<file path="src/rtl/mipi_pkg.sv">
// Shared types and constants for the MIPI capture path: arbiter states,
// channel limits and CSI-2 short-packet data types.
package mipi_pkg;

    typedef enum logic [1:0] {IDLE, STREAM, GAP, ABORT} arb_state_t;

    localparam int MAX_CAM = 4;

    localparam logic [7:0] MIPI_FRAME_START = 8'h00;
    localparam logic [7:0] MIPI_FRAME_END   = 8'h01;
    localparam logic [7:0] MIPI_ROW_START   = 8'h02;

    // Index width for n channels; never below one bit so a 1-entry select stays legal.
    function automatic int idx_w(input int n);
        return (n > 1) ? $clog2(n) : 1;
    endfunction

endpackage

</file>
<file path="src/rtl/mipi_frame_arbiter_if.sv">
// Per-camera extractor signals plus the shared AXI-Stream DMA port.
// The arbiter is the stream master toward the DMA.
interface mipi_frame_arbiter_if #(parameter int NUM_CAM = 2);
    logic [NUM_CAM-1:0]   s_new_frame;
    logic [8*NUM_CAM-1:0] s_pixel_data;
    logic [NUM_CAM-1:0]   s_pixel_valid;
    logic [NUM_CAM-1:0]   s_row_done;
    logic [NUM_CAM-1:0]   s_frame_done;
    logic [NUM_CAM-1:0]   s_dma_ready;
    logic [7:0]           m_tdata;
    logic                 m_tvalid;
    logic                 m_tlast;
    logic                 m_tuser;
    logic [1:0]           m_tdest;
    logic                 m_tready;
    logic [9:0]           row_cnt;

    modport master (
        input  s_new_frame, s_pixel_data, s_pixel_valid, s_row_done, s_frame_done, m_tready,
        output s_dma_ready, m_tdata, m_tvalid, m_tlast, m_tuser, m_tdest, row_cnt
    );

    modport slave (
        output s_new_frame, s_pixel_data, s_pixel_valid, s_row_done, s_frame_done, m_tready,
        input  s_dma_ready, m_tdata, m_tvalid, m_tlast, m_tuser, m_tdest, row_cnt
    );
endinterface

</file>
<file path="src/rtl/mipi_frame_arbiter_rr_pick.sv">
// Combinational round-robin selector: first requester after 'last', wrapping.
module rr_pick
    import mipi_pkg::*;
#(
    parameter int N = 2,
    parameter int W = idx_w(N)
) (
    input  logic [N-1:0] req,
    input  logic [W-1:0] last,
    output logic [W-1:0] grant,
    output logic         found
);

    always_comb begin
        int c;
        grant = '0;
        found = 1'b0;
        c     = 0;
        for (int k = 1; k <= N; k++) begin
            c = (int'(last) + k) % N;
            if (!found && req[W'(c)]) begin
                found = 1'b1;
                grant = W'(c);
            end
        end
    end

endmodule

</file>
<file path="src/rtl/mipi_frame_arbiter.sv">
// Shares one DMA stream between NUM_CAM extractors, a whole frame per grant,
// round-robin, with a forced idle gap between frames and a stall watchdog.
module mipi_frame_arbiter
    import mipi_pkg::*;
#(
    parameter int NUM_CAM    = 2,
    parameter int ROW_NUM    = 800,
    parameter int GAP_CYCLES = 16,
    parameter int TIMEOUT    = 4096
) (
    input  logic                        clk,
    input  logic                        rst_n,
    mipi_frame_arbiter_if.master        bus,
    output logic [7:0]                  dropped_frames,
    output logic                        timeout_err
);

    localparam int GW = idx_w(NUM_CAM);
    localparam int IW = $clog2(TIMEOUT + 1);
    localparam int CW = $clog2(GAP_CYCLES + 1);

    if (NUM_CAM < 2 || NUM_CAM > MAX_CAM || ROW_NUM > 1023 || GAP_CYCLES < 1) begin : g_param_check
        $error("mipi_frame_arbiter: unsupported parameter set");
    end

    arb_state_t                 state;
    logic [GW-1:0]              grant, last_grant, pick;
    logic                       found;
    logic [NUM_CAM-1:0]         pend, gmask, pick_mask, active_mask, clr, drops;
    logic [NUM_CAM-1:0][7:0]    pix;
    logic                       sof_pending, streaming, sinking, g_valid, g_done;
    logic [9:0]                 row_cnt;
    logic [IW-1:0]              idle_cnt;
    logic [CW-1:0]              gap_cnt;
    logic [1:0]                 tdest;
    logic [2:0]                 drop_n;
    logic [8:0]                 drop_sum;

    rr_pick #(.N(NUM_CAM), .W(GW)) u_pick (
        .req   (pend),
        .last  (last_grant),
        .grant (pick),
        .found (found)
    );

    assign pix         = bus.s_pixel_data;
    assign streaming   = (state == STREAM);
    assign sinking     = (state == ABORT);
    assign gmask       = NUM_CAM'(1) << grant;
    assign pick_mask   = NUM_CAM'(1) << pick;
    assign active_mask = (streaming || sinking) ? gmask : '0;
    assign clr         = (state == IDLE && found) ? pick_mask : '0;
    assign g_valid     = bus.s_pixel_valid[grant];
    assign g_done      = bus.s_frame_done[grant];

    // Zero-latency forwarding from the registered grant.
    assign bus.m_tvalid    = streaming & g_valid;
    assign bus.m_tdata     = streaming ? pix[grant] : '0;
    assign bus.m_tlast     = streaming & g_valid & bus.s_row_done[grant];
    assign bus.m_tuser     = sof_pending & bus.m_tvalid;
    assign bus.m_tdest     = tdest;
    assign bus.s_dma_ready = streaming ? (gmask & {NUM_CAM{bus.m_tready}})
                           : (sinking ? gmask : '0);
    assign bus.row_cnt     = row_cnt;

    // A start pulse is lost if that channel already waits or currently owns the DMA.
    assign drops = bus.s_new_frame & (pend | active_mask);

    always_comb begin
        drop_n = '0;
        for (int i = 0; i < NUM_CAM; i++) drop_n = drop_n + 3'(drops[i]);
    end

    assign drop_sum = {1'b0, dropped_frames} + 9'(drop_n);

    always_ff @(posedge clk) begin
        if (!rst_n) begin
            state          <= IDLE;
            grant          <= '0;
            last_grant     <= GW'(NUM_CAM - 1);
            pend           <= '0;
            tdest          <= '0;
            sof_pending    <= 1'b0;
            row_cnt        <= '0;
            idle_cnt       <= '0;
            gap_cnt        <= '0;
            dropped_frames <= '0;
            timeout_err    <= 1'b0;
        end else begin
            pend           <= (pend | (bus.s_new_frame & ~active_mask)) & ~clr;
            dropped_frames <= drop_sum[8] ? 8'hFF : drop_sum[7:0];
            case (state)
                IDLE: begin
                    if (found) begin
                        grant       <= pick;
                        last_grant  <= pick;
                        tdest       <= 2'(pick);
                        row_cnt     <= '0;
                        idle_cnt    <= '0;
                        sof_pending <= 1'b1;
                        state       <= STREAM;
                    end
                end
                STREAM: begin
                    if (bus.m_tvalid && bus.m_tready) sof_pending <= 1'b0;
                    if (bus.m_tlast && bus.m_tready) row_cnt <= row_cnt + 10'd1;
                    if (g_done) begin
                        gap_cnt <= '0;
                        state   <= GAP;
                    end else if (g_valid) begin
                        idle_cnt <= '0;
                    end else if (idle_cnt == IW'(TIMEOUT)) begin
                        timeout_err <= 1'b1;
                        state       <= ABORT;
                    end else begin
                        idle_cnt <= idle_cnt + IW'(1);
                    end
                end
                ABORT: begin
                    if (g_done) begin
                        gap_cnt <= '0;
                        state   <= GAP;
                    end
                end
                GAP: begin
                    if (gap_cnt == CW'(GAP_CYCLES - 1)) state <= IDLE;
                    else gap_cnt <= gap_cnt + CW'(1);
                end
                default: state <= IDLE;
            endcase
        end
    end

endmodule
</file>
<file path="src/flat_wrapper.sv">
// flat-port wrapper written by rule: the top's interface ports become plain ports
module mipi_frame_arbiter_flat import mipi_pkg::*;
#(
    parameter int NUM_CAM    = 2,
    parameter int ROW_NUM    = 800,
    parameter int GAP_CYCLES = 16,
    parameter int TIMEOUT    = 4096
)
  (clk, rst_n, dropped_frames, timeout_err, bus_s_new_frame, bus_s_pixel_data, bus_s_pixel_valid, bus_s_row_done, bus_s_frame_done, bus_m_tready, bus_s_dma_ready, bus_m_tdata, bus_m_tvalid, bus_m_tlast, bus_m_tuser, bus_m_tdest, bus_row_cnt);
  mipi_frame_arbiter_if #(.NUM_CAM(NUM_CAM)) bus_i ();
  input  logic clk;
  input  logic rst_n;
  output logic [7:0] dropped_frames;
  output logic timeout_err;
  input wire logic [$bits(bus_i.s_new_frame)-1:0] bus_s_new_frame;
  input wire logic [$bits(bus_i.s_pixel_data)-1:0] bus_s_pixel_data;
  input wire logic [$bits(bus_i.s_pixel_valid)-1:0] bus_s_pixel_valid;
  input wire logic [$bits(bus_i.s_row_done)-1:0] bus_s_row_done;
  input wire logic [$bits(bus_i.s_frame_done)-1:0] bus_s_frame_done;
  input wire logic [$bits(bus_i.m_tready)-1:0] bus_m_tready;
  output wire logic [$bits(bus_i.s_dma_ready)-1:0] bus_s_dma_ready;
  output wire logic [$bits(bus_i.m_tdata)-1:0] bus_m_tdata;
  output wire logic [$bits(bus_i.m_tvalid)-1:0] bus_m_tvalid;
  output wire logic [$bits(bus_i.m_tlast)-1:0] bus_m_tlast;
  output wire logic [$bits(bus_i.m_tuser)-1:0] bus_m_tuser;
  output wire logic [$bits(bus_i.m_tdest)-1:0] bus_m_tdest;
  output wire logic [$bits(bus_i.row_cnt)-1:0] bus_row_cnt;
  assign bus_i.s_new_frame = bus_s_new_frame;
  assign bus_i.s_pixel_data = bus_s_pixel_data;
  assign bus_i.s_pixel_valid = bus_s_pixel_valid;
  assign bus_i.s_row_done = bus_s_row_done;
  assign bus_i.s_frame_done = bus_s_frame_done;
  assign bus_i.m_tready = bus_m_tready;
  assign bus_s_dma_ready = bus_i.s_dma_ready;
  assign bus_m_tdata = bus_i.m_tdata;
  assign bus_m_tvalid = bus_i.m_tvalid;
  assign bus_m_tlast = bus_i.m_tlast;
  assign bus_m_tuser = bus_i.m_tuser;
  assign bus_m_tdest = bus_i.m_tdest;
  assign bus_row_cnt = bus_i.row_cnt;
  mipi_frame_arbiter #(.NUM_CAM(NUM_CAM), .ROW_NUM(ROW_NUM), .GAP_CYCLES(GAP_CYCLES), .TIMEOUT(TIMEOUT)) u_core (.clk(clk), .rst_n(rst_n), .bus(bus_i), .dropped_frames(dropped_frames), .timeout_err(timeout_err));
endmodule
</file>
<file path="config.mk">
export PLATFORM = ihp-sg13g2
export DESIGN_NAME = mipi_frame_arbiter_flat
export DESIGN_NICKNAME = d
export VERILOG_FILES = /design/src/rtl/mipi_pkg.sv /design/src/rtl/mipi_frame_arbiter_if.sv /design/src/rtl/mipi_frame_arbiter_rr_pick.sv /design/src/rtl/mipi_frame_arbiter.sv /design/src/flat_wrapper.sv
export SDC_FILE = /design/constraint.sdc
export NUM_CORES = 1
export LEC_CHECK = 0
export BUFFER_PORTS_ARGS = -buffer_cell sg13g2_buf_2
export CAP_MARGIN = 20
export CORE_MARGIN = 22
export CORE_UTILIZATION = 45
export CTS_CLUSTER_DIAMETER = 30
export DETAILED_ROUTE_END_ITERATION = 6
export GPL_TIMING_DRIVEN = 0
export PLACE_DENSITY_LB_ADDON = 0.12
export SKIP_CTS_REPAIR_TIMING = 1
export SYNTH_ARGS = -nofsm -noshare
export SYNTH_HDL_FRONTEND = slang
export SYNTH_SLANG_ARGS = --single-unit
</file>
<file path="constraint.sdc">
create_clock -name clk -period 2.26 [get_ports clk]
set_input_delay 0.113 -clock clk [delete_from_list [all_inputs] [get_ports clk]]
set_output_delay 0.113 -clock clk [all_outputs]
set_load 0.005 [all_outputs]
</file>
==> run summary <==
Layout area overhead -> 22.5%
Die W -> 148 um
Tap Cells -> 0
Drt pass-1 iters -> 4
Syn Inst Count -> 330
Synth Warn # -> 1
Final Hold Viols -> 0
FF+latch count, synth -> 44
Vias in the first global route -> 2547
Final core occ -> 0.563
Clock sinks -> 44
Worst R2R Path Depth -> 10
Total track usage -> 0.0633
Die height -> 148 um
Gr ovfl total -> 0
Remaining DRCs -> 0
Max Clk Rate -> 591 MHz
Commonest cells after routing, fill and taps aside -> 61 x buf_2, 44 x dfrbpq_1, 44 x tiehi, 35 x a21oi_1, 33 x nand2_1
P_leak -> 308 nW
Register area share after synthesis -> 0.443
Sw frac -> 0.184
Final net count -> 483
Commonest non-fill, non-tap cell in the layout -> buf_2
Launching point of the worst reg2reg path -> u_core.state[0]
Internal -> 1.30 mW
Count of final max-slew check failures -> 0
Max-Cap Viols -> 0
Dpl cells -> 445
Ratio of cells with drive above 1 in the final layout -> 0.175
CTS H-tree depth -> 3
Ant diodes -> 0
Critical Path Source Type -> flip-flop
Setup CP Type -> flip-flop to flip-flop
Switch Pwr -> 0.293 mW
Clk root buf -> buf_4
Via/cell ratio -> 5.64
Mean post-synth cell area -> 14.7 um2
CTS tree -> done
Layout Cells excl Fill -> 458
Placed Area -> 0.00580 mm2
Fin crit period -> 1.69 ns
Largest net degree at the start of global routing -> 9
ANT nets after route -> 0
Ports -> 61
GP Congestion -> 0.583
Worst-Margin Slew -> 0.279 ns
Dpl ws -> 0.571 ns
Clk slew on worst S/H paths -> 0.05 ns
Worst hold slack -> 0.0908 ns
Buffers on Ports -> 59
FILL cells -> 618
Setup ws final -> 0.567 ns
Layout Skew -> 0.00321 ns
Setup-failing EPs final -> 0
WHS Endpoint -> u_core.pend[0]
Worst reg2reg endpoint -> u_core.idle_cnt[11]
Core Footprint -> 0.0106 mm2
Hold Path Class -> input pin to flip-flop
Finished Cell Area -> 0.00596 mm2
First-pass GRT wire length -> 15700 um
# rows -> 27
Power share of the clock group -> 0.209
Number of DRC markers in iteration 0 -> 112
TNS Setup -> 0 ns
CP Capture Type -> flip-flop
Post-detailed-routing wire length -> 10100 um
Sequential group share of total power -> 0.684
Status -> finished, final reports clean
VDD IR-drop max -> 3130 uV
DIE AREA -> 0.0219 mm2
CTS max path bufs -> 2
Crit path max fanout -> 8
Combinational share of power -> 0.107
Unique cell type count in the Yosys netlist -> 35
Pwr per Cell Area -> 267 mW/mm2
Clock Latency Late Sink -> 0.23 ns
DPL Wire Length -> 8150 um
WHS Path Cells -> 3
Final Power -> 1.59 mW
Arr. time, crit path -> 1.79 ns
Initial Util -> 0.460
Reg2Reg Setup Slack -> 0.57 ns
Initial antenna violation count -> 0
CTS Buf Count -> 9
CP required -> 2.36 ns
Final worst-path cycle share -> 0.749
DR WL/cell -> 22.1 um
RSZ-0062 raised after global routing -> false
Syn Std Cell Area -> 0.00486 mm2
Startpoint of the worst hold path -> bus_s_new_frame[0]
Vias -> 2584
Slew margin rel. -> 0.889
Max-fanout violation count -> 0
==> synth_stat cells (all sizes together) <==
master   n  share of area
inv     20          0.022
or4      1         0.0030
xnor2    9          0.027
nand2b  13          0.025
nand2   33          0.049
tielo    1         0.0015
nand3b   3         0.0078
nor3    17          0.032
a21o     5          0.013
nor4     2         0.0067
nand4   11          0.025
o21ai   22          0.041
and2    10          0.019
or3     12          0.031
nor2    31          0.047
nor2b    5         0.0093
nand3   15          0.028
mux2     6          0.023
dfrbpq  44           0.44
buf     18          0.037
and4     4          0.012
tiehi    1         0.0015
or2      3         0.0056
a22oi    1         0.0022
a21oi   36          0.068
a221oi   4          0.012
and3     3         0.0078
==> worst max path at each step <==
stage	end	slack (ns)	from
global placement	u_core.bus.row_cnt[9]	0.90	u_core.grant
floorplan	u_core.bus.row_cnt[9]	1.11	u_core.grant
detailed placement	u_core.idle_cnt[11]	0.57	u_core.state[0]
CTS	u_core.idle_cnt[11]	0.55	u_core.state[0]
finish	u_core.idle_cnt[11]	0.57	u_core.state[0]
global route	u_core.idle_cnt[3]	0.40	u_core.state[0]
==> state kept, by name (all words and copies together), names as in the netlist <==
name	flops
u_core.bus.row_cnt	10
u_core.dropped_frames	8
u_core.gap_cnt	5
u_core.grant	1
u_core.idle_cnt	13
u_core.last_grant	1
u_core.pend	2
u_core.sof_pending	1
u_core.state	2
u_core.timeout_err	1
==> critical path: stages, from the launching register on <==
cell and delay, ns:
dfrbpq_1 0.24, buf_4 0.13, buf_1 0.15, nor2_1 0.08
nand2_1 0.07, buf_2 0.10, buf_1 0.18, a21oi_1 0.19
nand2b_2 0.17, buf_1 0.16, a21oi_1 0.10
==> power groups by stage <==
stage / sequential, mW / combinational, mW / clock, mW
finish: 1.09 / 0.170 / 0.332
global route: 1.09 / 0.188 / 0.379
CTS: 1.09 / 0.170 / 0.350
detailed placement: 1.10 / 0.168 / 0
global placement: 1.10 / 0.157 / 0
floorplan: 1.10 / 0.105 / 0
==> layout make-up <==
class | instances | area (um2) | area share
flip-flops and latches | 44 | 2160 | 0.362
tie cells | 45 | 327 | 0.0548
inverters | 20 | 109 | 0.0183
multi-input cells | 246 | 2400 | 0.404
repair buffers | 72 | 630 | 0.106
clock inverters | 4 | 21.8 | 0.00366
clock buffers | 9 | 131 | 0.0219
plain buffers | 18 | 180 | 0.0302
==> cells by family (layout without fill, tap and decap cells) <==
kind of cell | Yosys count | count (layout) | share of synthesized area
xor gates and xnor gates | 9 | 9 | 0.0269
buffers and inverters | 38 | 123 | 0.0593
and+or+nand+nor | 163 | 163 | 0.308
AOI/OAI and AO/OA | 68 | 68 | 0.137
DFF | 44 | 44 | 0.443
muxes | 6 | 6 | 0.0228
other | 2 | 45 | 0.00299
==> metal layers <==
layer   GRT usage  wire length, um  up-vias
Metal4          0              197        0
Metal1          -                -     1383
Metal5          0                0        -
Metal3      0.102             4730       34
Metal2      0.158             5210     1167
Power figures use the tool's default switching activity.
